===== config.mk =====
export PLATFORM = ihp-sg13g2
export DESIGN_NAME = cksum_check
export DESIGN_NICKNAME = d
export VERILOG_FILES = /design/src/rtl/cksum_check.sv
export SDC_FILE = /design/constraint.sdc
export NUM_CORES = 1
export LEC_CHECK = 0
export BUFFER_PORTS_ARGS = -buffer_cell sg13g2_buf_2
export CAP_MARGIN = 10
export CORE_ASPECT_RATIO = 0.75
export CORE_MARGIN = 20
export CORE_UTILIZATION = 25
export DETAILED_ROUTE_END_ITERATION = 16
export GPL_TIMING_DRIVEN = 0
export HOLD_SLACK_MARGIN = 0.15
export PLACE_DENSITY = 0.44
export RECOVER_POWER = 25
export SYNTH_ARGS = -nofsm -noshare
export SYNTH_HDL_FRONTEND = slang
export SYNTH_SLANG_ARGS = --single-unit

===== constraint.sdc =====
create_clock -name clk -period 3.8 [get_ports clk]
set_input_delay 0.95 -clock clk [delete_from_list [all_inputs] [get_ports clk]]
set_output_delay 0.95 -clock clk [all_outputs]
set_load 0.02 [all_outputs]

===== src/rtl/cksum_check.sv =====
// cksum_check: reads a field from packet SRAM and verifies its 16-bit
// one's-complement Internet checksum. Read-only SRAM master.
//
// state  | meaning
// S_FREE | idle, waiting for start_i
// S_SUM  | issuing word reads and accumulating returned halfwords
// S_FOLD1| first carry fold of the 32-bit accumulator
// S_FOLD2| second fold, result and flags registered
// S_DONE | result held until start_i is released
module cksum_check #(
  parameter int unsigned MAX_LEN = 1500
) (
  input  logic        clk,
  input  logic        rst,
  input  logic        start_i,
  input  logic [31:0] field_start_i,
  input  logic [31:0] field_len_i,
  output logic        sram_ce_o,
  output logic        sram_we_o,
  output logic [31:0] sram_addr_o,
  output logic [3:0]  sram_sel_o,
  input  logic [31:0] sram_data_i,
  output logic        done_o,
  output logic        ok_o,
  output logic        err_o,
  output logic [15:0] sum_o
);

  typedef enum logic [2:0] {
    S_FREE  = 3'd0,
    S_SUM   = 3'd1,
    S_FOLD1 = 3'd2,
    S_FOLD2 = 3'd3,
    S_DONE  = 3'd4
  } state_t;

  state_t      state_q, state_d;
  logic [31:0] acc_q, acc_d;
  logic [31:0] addr_q, addr_d;
  logic [31:0] cnt_q, cnt_d;       // reads still to issue after the current one
  logic        first_q, first_d;   // read being issued now is the first word
  logic        s1_q, s1_d;         // field starts on the low halfword
  logic [1:0]  elo_q, elo_d;       // end address bits [1:0]
  logic        ce_q, ce_d;
  logic        p1_vld_q, p1_vld_d; // read issued last cycle; data arrives next cycle
  logic        p1_first_q, p1_first_d;
  logic        p1_last_q, p1_last_d;
  logic        done_q, done_d;
  logic        ok_q, ok_d;
  logic        err_q, err_d;
  logic [15:0] sum_q, sum_d;

  logic [31:0] end_addr;
  logic [31:0] word_cnt_m1;
  logic [15:0] hi_t, lo_t;
  logic [15:0] fold16;

  // Word count of the field, computed from the live request inputs
  always_comb begin
    end_addr    = field_start_i + field_len_i;
    word_cnt_m1 = ((end_addr - 32'd1) >> 2) - (field_start_i >> 2);
  end

  // Halfword masking of the returned word for partial first/last words
  always_comb begin
    hi_t = sram_data_i[31:16];
    lo_t = sram_data_i[15:0];
    if (p1_last_q) begin
      case (elo_q)
        2'd1: begin
          hi_t = {sram_data_i[31:24], 8'h00};
          lo_t = 16'h0000;
        end
        2'd2: lo_t = 16'h0000;
        2'd3: lo_t = {sram_data_i[15:8], 8'h00};
        default: ;
      endcase
    end
    if (p1_first_q && s1_q) hi_t = 16'h0000;
    fold16 = acc_q[31:16] + acc_q[15:0];
  end

  // Next-state and next-output logic
  always_comb begin
    state_d    = state_q;
    acc_d      = acc_q;
    addr_d     = addr_q;
    cnt_d      = cnt_q;
    first_d    = first_q;
    s1_d       = s1_q;
    elo_d      = elo_q;
    ce_d       = ce_q;
    p1_vld_d   = 1'b0;
    p1_first_d = 1'b0;
    p1_last_d  = 1'b0;
    done_d     = done_q;
    ok_d       = ok_q;
    err_d      = err_q;
    sum_d      = sum_q;
    case (state_q)
      S_FREE: begin
        if (start_i) begin
          acc_d = 32'd0;
          if (field_start_i[0] || (field_len_i > MAX_LEN)) begin
            err_d   = 1'b1;
            done_d  = 1'b1;
            ok_d    = 1'b0;
            sum_d   = 16'h0000;
            state_d = S_DONE;
          end else if (field_len_i == 32'd0) begin
            state_d = S_FOLD1;
          end else begin
            ce_d    = 1'b1;
            addr_d  = {field_start_i[31:2], 2'b00};
            cnt_d   = word_cnt_m1;
            first_d = 1'b1;
            s1_d    = field_start_i[1];
            elo_d   = end_addr[1:0];
            state_d = S_SUM;
          end
        end
      end
      S_SUM: begin
        p1_vld_d   = ce_q;
        p1_first_d = ce_q && first_q;
        p1_last_d  = ce_q && (cnt_q == 32'd0);
        first_d    = 1'b0;
        if (ce_q) begin
          if (cnt_q != 32'd0) begin
            addr_d = addr_q + 32'd4;
            cnt_d  = cnt_q - 32'd1;
          end else begin
            ce_d = 1'b0;
          end
        end
        if (p1_vld_q) begin
          acc_d = acc_q + {16'h0000, hi_t} + {16'h0000, lo_t};
          if (p1_last_q) state_d = S_FOLD1;
        end
      end
      S_FOLD1: begin
        acc_d   = {15'd0, {1'b0, acc_q[31:16]} + {1'b0, acc_q[15:0]}};
        state_d = S_FOLD2;
      end
      S_FOLD2: begin
        sum_d   = fold16;
        ok_d    = (fold16 == 16'hFFFF);
        done_d  = 1'b1;
        state_d = S_DONE;
      end
      S_DONE: begin
        if (!start_i) begin
          done_d  = 1'b0;
          ok_d    = 1'b0;
          err_d   = 1'b0;
          sum_d   = 16'h0000;
          state_d = S_FREE;
        end
      end
      default: begin
        ce_d    = 1'b0;
        done_d  = 1'b0;
        ok_d    = 1'b0;
        err_d   = 1'b0;
        sum_d   = 16'h0000;
        state_d = S_FREE;
      end
    endcase
  end

  // State and output registers with synchronous active-low reset
  always_ff @(posedge clk) begin
    if (!rst) begin
      state_q    <= S_FREE;
      acc_q      <= 32'd0;
      addr_q     <= 32'd0;
      cnt_q      <= 32'd0;
      first_q    <= 1'b0;
      s1_q       <= 1'b0;
      elo_q      <= 2'd0;
      ce_q       <= 1'b0;
      p1_vld_q   <= 1'b0;
      p1_first_q <= 1'b0;
      p1_last_q  <= 1'b0;
      done_q     <= 1'b0;
      ok_q       <= 1'b0;
      err_q      <= 1'b0;
      sum_q      <= 16'h0000;
    end else begin
      state_q    <= state_d;
      acc_q      <= acc_d;
      addr_q     <= addr_d;
      cnt_q      <= cnt_d;
      first_q    <= first_d;
      s1_q       <= s1_d;
      elo_q      <= elo_d;
      ce_q       <= ce_d;
      p1_vld_q   <= p1_vld_d;
      p1_first_q <= p1_first_d;
      p1_last_q  <= p1_last_d;
      done_q     <= done_d;
      ok_q       <= ok_d;
      err_q      <= err_d;
      sum_q      <= sum_d;
    end
  end

  assign sram_ce_o   = ce_q;
  assign sram_we_o   = 1'b0;
  assign sram_sel_o  = 4'b0000;
  assign sram_addr_o = addr_q;
  assign done_o      = done_q;
  assign ok_o        = ok_q;
  assign err_o       = err_q;
  assign sum_o       = sum_q;

endmodule


==> results of run 1 <==
[kinds of logic (layout without fill, tap and decap cells)]
logic type,after synthesis,in the layout,synth area share [%]
mux,15,15,1.144
flops,124,124,23.79
buf+inv,389,682,11.82
other cells,2,131,0.05683
compound gates,572,572,23.12
simple gates,874,874,30.41
xor+xnor,170,170,9.662
[worst min-delay path: stages, from the launching register on]
cell      delay (ns)
dfrbpq_1        0.17
inv_1           0.03
a21oi_1         0.05
[repair_timing]
action,in CTS,in global routing
setup buffers,49,20
hold endpoints to repair,0,0
resized for setup,69,22
setup endpoints to repair,73,61
pin swaps,40,43
[placed cells by master (no fill, tap or decap), drive strengths merged]
cell type / synthesis / final
buf: 285 / 574
nor2: 254 / 254
o21ai: 221 / 221
nand2: 182 / 182
a21oi: 142 / 142
xnor2: 127 / 127
dfrbpq: 124 / 124
tiehi: 1 / 124
inv: 104 / 108
a22oi: 97 / 97
and2: 79 / 79
nor3: 70 / 70
a221oi: 68 / 68
a21o: 44 / 44
xor2: 43 / 43
nand3: 41 / 41
nand4: 36 / 36
or2: 32 / 32
nor4: 31 / 31
nor2b: 28 / 28
nand2b: 27 / 27
and3: 27 / 27
and4: 21 / 21
nand3b: 19 / 19
or4: 16 / 16
mux2: 14 / 14
or3: 11 / 11
tielo: 1 / 7
mux4: 1 / 1
[power breakdown]
group	total [mW]	internal [mW]	switching [mW]
sequential	1.79	1.78	0.00209
combinational	0.986	0.388	0.597
clock	2.52	1.87	0.653
total	5.30	4.04	1.25
[final timing paths]
| check | slack [ns] | depth (start not counted) | endpoint | startpoint |
|---|---|---|---|---|
| setup / recovery | -0.05 | 25 | cnt_q[31] | field_len_i[5] |
| hold / removal | 0.29 | 2 | done_o | done_o |
| setup reg to reg | 0.36 | 22 | sram_addr_o[26] | cnt_q[0] |
| hold reg to reg | 0.29 | 2 | done_o | done_o |
[registers in the layout (all words and copies together) (netlist names), 2 cells and up]
name and flops:
elo_q 2, sram_addr_o 30, acc_q 32, cnt_q 32
state_q 3, sum_o 16
[final cells by class]
| class | count | area (sq um) |
|---|---|---|
| Inverter | 104 | 571.5 |
| Buffer | 277 | 2442 |
| Clock inverter | 4 | 21.77 |
| Clock buffer | 49 | 2223 |
| Timing Repair Buffer | 248 | 2208 |
| Multi-Input combinational cell | 1631 | 16570 |
| Fill cell | 6961 | 69270 |
| Tie cell | 131 | 950.7 |
| Sequential cell | 124 | 6075 |
[stage by stage]
step / power, mW / setup TNS (ns) / instance area, sq um / hold WS, ns / std cells
CTS: 5.279 / -0.01079 / 30950 / 0.2893 / 2553
global placement: 2.689 / -42.13 / 27210 / 0.2811 / 2355
detailed placement: 2.716 / -73.92 / 27920 / 0.2833 / 2454
floorplan: 2.472 / 0 / 26480 / 0.2553 / 2275
finish: 5.297 / -0.08409 / 31060 / 0.2851 / 2568
global route: 5.475 / -0.4927 / 31060 / 0.3160 / 2568
[layer usage]
layer | wire, um | vias up | GRT usage, %
Metal1 | - | 8154 | -
Metal2 | 38910 | 7282 | 17.22
Metal3 | 39060 | 323 | 14.12
Metal4 | 2064 | 3 | 0.1308
Metal5 | 15 | - | 0
==> reports/metrics.yaml, run 1 <==
sta:
  fin_ws_ns: -0.04750
  worstMarginPinSlew_ns: 0.4127
  skew_ns: 0.006180
  fanout_violations: 1
  max-slew-margin-rel_pct: 83.54
  setup_viol: 2
  fmax_mhz: 259.9
  slew_violations: 0
  hold_viol_final: 0
  period_needed_ns: 3.847
  min_period_over_period_pct: 101.2
  rsz0062_at_grt: "true"
cells_and_area:
  n_antenna_cell: 0
  fin_nets: 2665
  drive_gt1_share_pct: 9.502
  area_growth_syn_to_layout_pct: 21.59
  final_core_util_pct: 30.96
floorplan:
  die_area_sq_um: 129600
  rows: 72
  core-area_sq_um: 100300
  start_util_pct: 25.46
  taps: 0
  chipHeight_um: 316.8
  dieWidth_um: 409.1
  io_pins: 156
routing:
  wl_per_cell_um: 31.17
  drtIter0Drc: 806
  first_pass_iters: 4
  detail-route-antenna-nets: 0
  drc: 0
  vias: 15762
  routed_wirelength_um: 80050
  viasPerCell: 6.138
setup_path:
  critPathArrivalTime_ns: 3.99
  worst_setup_path_start_kind: "primary input"
  endpoint_kind: "flop"
  worst-path-buf-inv: 9
  worstSetupPathType: "in2reg"
  critPathMaxFanout: 8
  critPathTopFamily: "compound AO/OA/AOI/OAI gates"
  critPathSlowestCell: "a221oi_1"
  cp.required_ns: 3.94
  max_stage_delay_ns: 0.21
clock_network:
  numCtsBuffers: 49
  cts_buffer_depth: 3
  cts.sinks: 124
  insertion_delay_ns: 0.29
  cts_root_buf: "buf_16"
  h-tree-depth: 5
  clk_pin_slew_ns: 0.02
  cts_hold_buf: 0
  cts_tree: "built"
place:
  dp_slack_ns: -1.270
  gp_congestion: 0.4767
  dp_hpwl_um: 66180
  portBuffers: 80
synthesis:
  yosys.area.top_type_share_pct: 23.79
  synth_warnings: 1
  synth_seq_cells: 124
  synth.area.top_cells: "dfrbpq_1, o21ai_1, xnor2_1, nor2_1, buf_1"
  synthTopCellsByCount: "nor2_1, buf_1, o21ai_1"
  yosys.area.top_type: "dfrbpq_1"
  synth_cell_types: 43
  ys_seq_area_share_pct: 23.79
  syn_area_per_cell_sq_um: 11.90
  netlist_area_sq_um: 25540
  synth_ff_type: "dfrbpq_1"
  synth_cells: 2146
  synth_most_common_cell: "nor2_1"
status:
  violations: "max-fanout violations, negative setup slack"
  status: "finished with violations"
global_route:
  grt_overflow_total: 0
  grt_max_degree: 17
  grt_usage_pct: 7.810
  grt_pass1_vias: 15865
  grt_pass1_wl_um: 117600
  antenna_found_initial: 0
power_and_ir_drop:
  irDropWorstVdd_v: 0.002406
  power_density_nw_per_um2: 170.6
  leakage_nw: 4444
worst_hold_path:
  hold_class: "reg2reg"
flow_run:
  maxCapViolations: 0
No activity file was read; power rests on OpenSTA's default activity.
==> run 2: changes to the inputs <==
HOLD_SLACK_MARGIN = 0.03   (was 0.15)
RECOVER_POWER = 50   (was 25)
==> run 2 against run 1 <==
The flow still finishes with violations (max-fanout violations, negative setup slack). Via count is 0.56% lower. Critical path depth is the same. Clock power about the same. Maximum frequency rose by 0.26%. Register-to-register slack worse by 0.14 ns. Largest cell class unchanged.
==> reports/metrics.yaml, run 2 (synthesized netlist as in run 1, its figures left out) <==
cells_and_area:
  drive_gt1_share_pct: 8.956  # -0.55 points
  final_core_util_pct: 30.92  # -0.036 points
  final_cell_area_sq_um: 31020  # -0.12%
  final_common_cell: "buf_1"
  fin_nets: 2665  # unchanged
  area_growth_syn_to_layout_pct: 21.44
  fillers: 6963  # +0.029%
  n_antenna_cell: 0  # unchanged
  final_cell_mix: "buf_1, nor2_1, o21ai_1"
  multi_input_area_sq_um: 16550  # about the same
  seqCellArea_sq_um: 6075  # unchanged
sta:
  setup_viol: 2  # unchanged
  slew_violations: 0  # unchanged
  fanout_violations: 1  # unchanged
  fin_ws_ns: -0.03769  # +0.009806 ns
  rsz0062_at_grt: "true"
  worstMarginPinSlew_ns: 0.4375  # +0.02473 ns
  fmax_mhz: 260.6  # +0.26%
  skew_ns: 0.007781  # +0.001601 ns
  hold_viol_final: 0  # unchanged
  min_period_over_period_pct: 101.0  # -0.26 points
  whs_ns: 0.2855  # +0.0004500 ns
  period_needed_ns: 3.838  # -0.009806 ns
  max-slew-margin-rel_pct: 82.55  # -0.99 points
clock_network:
  h-tree-depth: 5  # unchanged
  clk_pin_slew_ns: 0.02  # about the same
  cts_buffer_depth: 3  # unchanged
  cts.sinks: 124  # unchanged
  numCtsBuffers: 49  # unchanged
  cts_tree: "built"
  insertion_delay_ns: 0.29  # about the same
  cts_root_buf: "buf_16"
global_route:
  grt_max_degree: 17  # unchanged
  grt_usage_pct: 7.810  # unchanged
  grt_overflow_total: 0  # unchanged
  grt_pass1_vias: 15865  # unchanged
  antenna_found_initial: 0  # unchanged
  grt_pass1_wl_um: 117600  # unchanged
routing:
  first_pass_iters: 5  # +1
  wl_metal2_um: 39090  # +0.47%
  vias: 15673  # -0.56%
  wl_metal4_um: 1885  # -8.7%
  routed_wirelength_um: 79990  # about the same
  detail-route-antenna-nets: 0  # unchanged
  drtIter0Drc: 832  # +3.2%
  viasPerCell: 6.103  # -0.56%
  routed-wl-metal3_um: 39020  # -0.12%
  drc: 0  # unchanged
  wl_per_cell_um: 31.15  # about the same
place:
  portBuffers: 80  # unchanged
  dpl-instance-area_sq_um: 27920  # unchanged
  gp_congestion: 0.4767  # unchanged
  dp_slack_ns: -1.270  # unchanged
  dp_hpwl_um: 66180  # unchanged
power_and_ir_drop:
  power_density_nw_per_um2: 170.7  # +0.11%
  power_mw: 5.297  # about the same
  irDropWorstVdd_v: 0.002403  # about the same
  leakage_nw: 4446  # about the same
floorplan:
  die_area_sq_um: 129600  # unchanged
  core-area_sq_um: 100300  # unchanged
  taps: 0  # unchanged
  start_util_pct: 25.46  # unchanged
  io_pins: 156  # unchanged
  dieWidth_um: 409.1  # unchanged
  rows: 72  # unchanged
  chipHeight_um: 316.8  # unchanged
setup_path:
  cp.required_ns: 3.94  # about the same
  worstSetupPathType: "in2reg"
  critPathMaxFanout: 8  # unchanged
  critPathCapture: "cnt_q[31]"
  critPathSlowestCell: "a221oi_1"
  critPathTopFamily: "compound AO/OA/AOI/OAI gates"
  reg2reg_slack_ns: 0.22  # -0.14 ns
  endpoint_kind: "flop"
  r2r-start: "elo_q[0]"
  startpoint: "field_len_i[5]"
  critPathArrivalTime_ns: 3.98  # about the same
  max_stage_delay_ns: 0.21  # about the same
  worst-path-buf-inv: 9  # unchanged
  r2r-end: "acc_q[29]"
  path_depth: 25  # unchanged
  r2r.worst_path.cells: 25  # +14%
  worst_setup_path_start_kind: "primary input"
flow_run:
  maxCapViolations: 0  # unchanged
status:
  status: "finished with violations"
  violations: "max-fanout violations, negative setup slack"
worst_hold_path:
  hold_class: "reg2reg"
-- run 2: power breakdown --
part           switching (mW)  internal, mW
Clock                   0.654          1.87
Sequential            0.00206          1.78
Combinational           0.596         0.388
Total                    1.25          4.04
-- run 2: worst min path at each step --
stage | cells after the start | from | slack (ns) | endpoint
6_report | 2 | done_o | 0.29 | done_o
5_1_grt | 1 | first_q | 0.32 | p1_first_q
4_1_cts | 2 | done_o | 0.29 | done_o
3_3_place_gp | 2 | ok_o | 0.28 | ok_o
3_5_place_dp | 2 | done_o | 0.28 | done_o
2_1_floorplan | 1 | first_q | 0.26 | p1_first_q
-- run 2: timing repair --
| item | 4_1_cts | 5_1_grt |
|---|---|---|
| gates resized for setup | 69 | 22 |
| setup endpoints to repair | 73 | 61 |
| pin swaps | 40 | 43 |
| setup buffers | 49 | 20 |
| hold buffers | 0 | 0 |
-- run 2: layout make-up --
type | count | area share (%)
inverters | 104 | 1.842
repair buffers | 248 | 7.066
plain buffers | 277 | 7.855
clock inverters | 4 | 0.07019
multi-input cells | 1631 | 53.35
clock buffers | 49 | 7.165
tie cells | 131 | 3.065
flip-flops and latches | 124 | 19.58
-- run 2: metrics by stage --
| stage | setup TNS, ns | std cells |
|---|---|---|
| floorplan | 0 | 2275 |
| global placement | -42.13 | 2355 |
| detailed placement | -73.92 | 2454 |
| CTS | -0.01079 | 2553 |
| global route | -5.891 | 2568 |
| finish | -0.06459 | 2568 |
-- run 2: per-layer routing --
| layer | global-route usage [%] | part of all wire [%] | up-vias |
|---|---|---|---|
| Metal1 | - | - | 8145 |
| Metal2 | 17.22 | 49 | 7225 |
| Metal3 | 14.12 | 49 | 303 |
| Metal4 | 0.1308 | 2.4 | 0 |
| Metal5 | 0 | 0 | - |
-- run 2: worst reg2reg max path, delay by kind of cell, from the launching register on --
family | cells | stage delay (ns)
compound gates | 8 | 0.90
buf+inv | 10 | 1.46
flops | 1 | 0.16
simple gates | 7 | 0.92
==> run 3: changes to the inputs <==
REMOVE_ABC_BUFFERS = 1   (was not set)
==> run 3 against run 2 <==
The flow finishes with violations (max-fanout violations). Combinational power shrank 8.0%. Via count shrank 3.1%. Sequential cell count unchanged. Global-route usage fell by 0.88 points. First-iteration DRC count fell by 14%. Largest cell class unchanged. Highest routed layer unchanged.
==> reports/metrics.yaml, run 3 (synthesized netlist as in run 1, its figures left out) <==
status:
  status: "finished with violations"
  violations: "max-fanout violations"
power_and_ir_drop:
  leakage_nw: 4511  # +1.5%
  irDropWorstVdd_v: 0.008091  # +240%
  power_mw: 5.252  # -0.84%
  power_density_nw_per_um2: 176.4  # +3.3%
routing:
  vias: 15188  # -3.1%
  wl_per_cell_um: 29.32  # -5.9%
  detail-route-antenna-nets: 0  # unchanged
  routed_wirelength_um: 71170  # -11%
  viasPerCell: 6.258  # +2.5%
  first_pass_iters: 4  # -1
  drc: 0  # unchanged
  drtIter0Drc: 714  # -14%
worst_hold_path:
  min_from: "first_q"
  hold_class: "reg2reg"
  min_delay_path_depth: 1  # -1
  min_to: "p1_first_q"
clock_network:
  cts_hold_buf: 0  # unchanged
  cts.sinks: 124  # unchanged
  clk_pin_slew_ns: 0.02  # about the same
  cts_tree: "built"
  numCtsBuffers: 49  # unchanged
  cts_root_buf: "buf_16"
  insertion_delay_ns: 0.30  # about the same
  h-tree-depth: 5  # unchanged
  cts_buffer_depth: 3  # unchanged
global_route:
  grt_pass1_vias: 15056  # -5.1%
  grtUsagemetal3_pct: 12.44  # -1.7 points
  grt_overflow_total: 0  # unchanged
  grt_usage_pct: 6.928  # -0.88 points
  use_metal2_pct: 15.46  # -1.8 points
  metal4_usage_pct: 0.03191  # -0.099 points
  grt_pass1_wl_um: 105000  # -11%
  grt_max_degree: 17  # unchanged
  antenna_found_initial: 0  # unchanged
  top_usage_layer: "Metal2"
floorplan:
  rows: 72  # unchanged
  core-area_sq_um: 100300  # unchanged
  start_util_pct: 25.46  # unchanged
  io_pins: 156  # unchanged
  die_area_sq_um: 129600  # unchanged
  taps: 0  # unchanged
  dieWidth_um: 409.1  # unchanged
  chipHeight_um: 316.8  # unchanged
setup_path:
  cp.required_ns: 3.96  # +0.02 ns
  max_stage_delay_ns: 0.26  # +0.05 ns
  worstSetupPathType: "in2reg"
  critPathSlowestCell: "a221oi_1"
  r2r.worst_path.cells: 20  # -20%
  critical_path.most_common_cell: "a221oi_1"
  worst_setup_path_start_kind: "primary input"
  critPathArrivalTime_ns: 3.86  # -0.12 ns
  r2r-start: "cnt_q[0]"
  critPathMaxFanout: 8  # unchanged
  crit_chain: "buf_2 > buf_4 > inv_2 > a221oi_1 > a221oi_1 > buf_2 > buf_1 > a21oi_2 > o21ai_1 > nand3_1 > a221oi_1 > xnor2_1 > and2_2 > and3_2 > a21o_2 > nand2_2 > a221oi_1 > buf_2 > and3_1 > a221oi_1 > a221oi_1"
  r2r-end: "cnt_q[30]"
  reg2reg_slack_ns: 0.38  # +0.16 ns
  endpoint_kind: "flop"
cells_and_area:
  seqCellArea_sq_um: 6075  # unchanged
  final_cell_area_sq_um: 29780  # -4.0%
  final_cell_mix: "buf_1, nor2_1, o21ai_1"
  multi_input_area_sq_um: 16630  # +0.48%
  drive_gt1_share_pct: 9.971  # +1.0 points
  final_common_cell: "buf_1"
  fin_cells: 2427  # -5.5%
  fillers: 7015  # +0.75%
  fin_nets: 2524  # -5.3%
  area_growth_syn_to_layout_pct: 16.58
  n_antenna_cell: 0  # unchanged
place:
  place_inst: 2283  # -7.0%
  dpl-instance-area_sq_um: 26420  # -5.4%
  portBuffers: 148  # +85%
  dp_hpwl_um: 56780  # -14%
  dp_slack_ns: -1.556  # -0.2861 ns
  gp_congestion: 0.4817  # +1.0%
sta:
  fmax_mhz: 270.7  # +3.9%
  skew_ns: 0.01148  # +0.003703 ns
  period_needed_ns: 3.694  # -0.1434 ns
  fanout_violations: 1  # unchanged
  setup_viol: 0  # -2
  worstMarginPinSlew_ns: 0.4935  # +0.05606 ns
  fin_ws_ns: 0.1057  # +0.1434 ns
  slew_violations: 0  # unchanged
  max-slew-margin-rel_pct: 80.32  # -2.2 points
  min_period_over_period_pct: 97.22  # -3.8 points
  hold_viol_final: 0  # unchanged
flow_run:
  maxCapViolations: 0  # unchanged
run 3: cell count changes in the layout (fill, tap and decap cells not counted), sizes merged:
cell	before	now
buf	574	433
run 3: worst max path at each step:
stage | startpoint | end | slack [ns] | depth (start not counted)
global placement | field_len_i[13] | cnt_q[30] | -4.17 | 15
finish | field_len_i[5] | cnt_q[31] | 0.11 | 21
CTS | field_len_i[5] | cnt_q[31] | 0.0001 | 21
detailed placement | field_start_i[0] | cnt_q[31] | -1.56 | 19
floorplan | field_len_i[14] | cnt_q[30] | -1.32 | 14
global route | field_start_i[0] | cnt_q[31] | -0.06 | 21
run 3: through the flow:
step | hold WS, ns | TNS [ns] | utilization (%)
global placement | 0.2632 | -226.76 | 25.29
CTS | 0.2445 | 0 | 28.91
floorplan | 0.2553 | -53.06 | -
finish | 0.2682 | 0 | 29.68
detailed placement | 0.2626 | -35.47 | 26.34
global route | 0.2763 | -0.1043 | 29.68
run 3: critical path, delay by kind of cell:
family	cells	cell delay [ns]
buffers and inverters	6	0.63
XOR/XNOR	1	0.19
AO/OA/AOI/OAI	9	1.37
AND/OR/NAND/NOR	5	0.68
run 3: cell type report:
| class | count | area share (%) |
|---|---|---|
| Multi-Input combinational cell | 1631 | 55.85 |
| Sequential cell | 124 | 20.40 |
| Timing Repair Buffer | 384 | 11.10 |
| Clock buffer | 49 | 7.464 |
| Tie cell | 131 | 3.193 |
| Inverter | 104 | 1.925 |
| Clock inverter | 4 | 0.07312 |
run 3: repair_timing:
| action | CTS | global route |
|---|---|---|
| resized for setup | 22 | 60 |
| pin swaps | 15 | 60 |
| cloned | 0 | 0 |
| setup buffers | 26 | 66 |
| endpoints found under the setup margin | 57 | 15 |
run 3: report_power, final:
group	internal (mW)	switching [mW]	total, mW
Combinational	0.362	0.543	0.905
Sequential	1.78	0.0106	1.79
Clock	1.87	0.679	2.55
run 3: layer usage:
metal   share of wire [%]  up-vias  wire length [um]
Metal5                  0        -                 0
Metal4                2.1        0              1491
Metal3                 48      282             34210
Metal2                 50     7030             35460
Metal1                  -     7876                 -
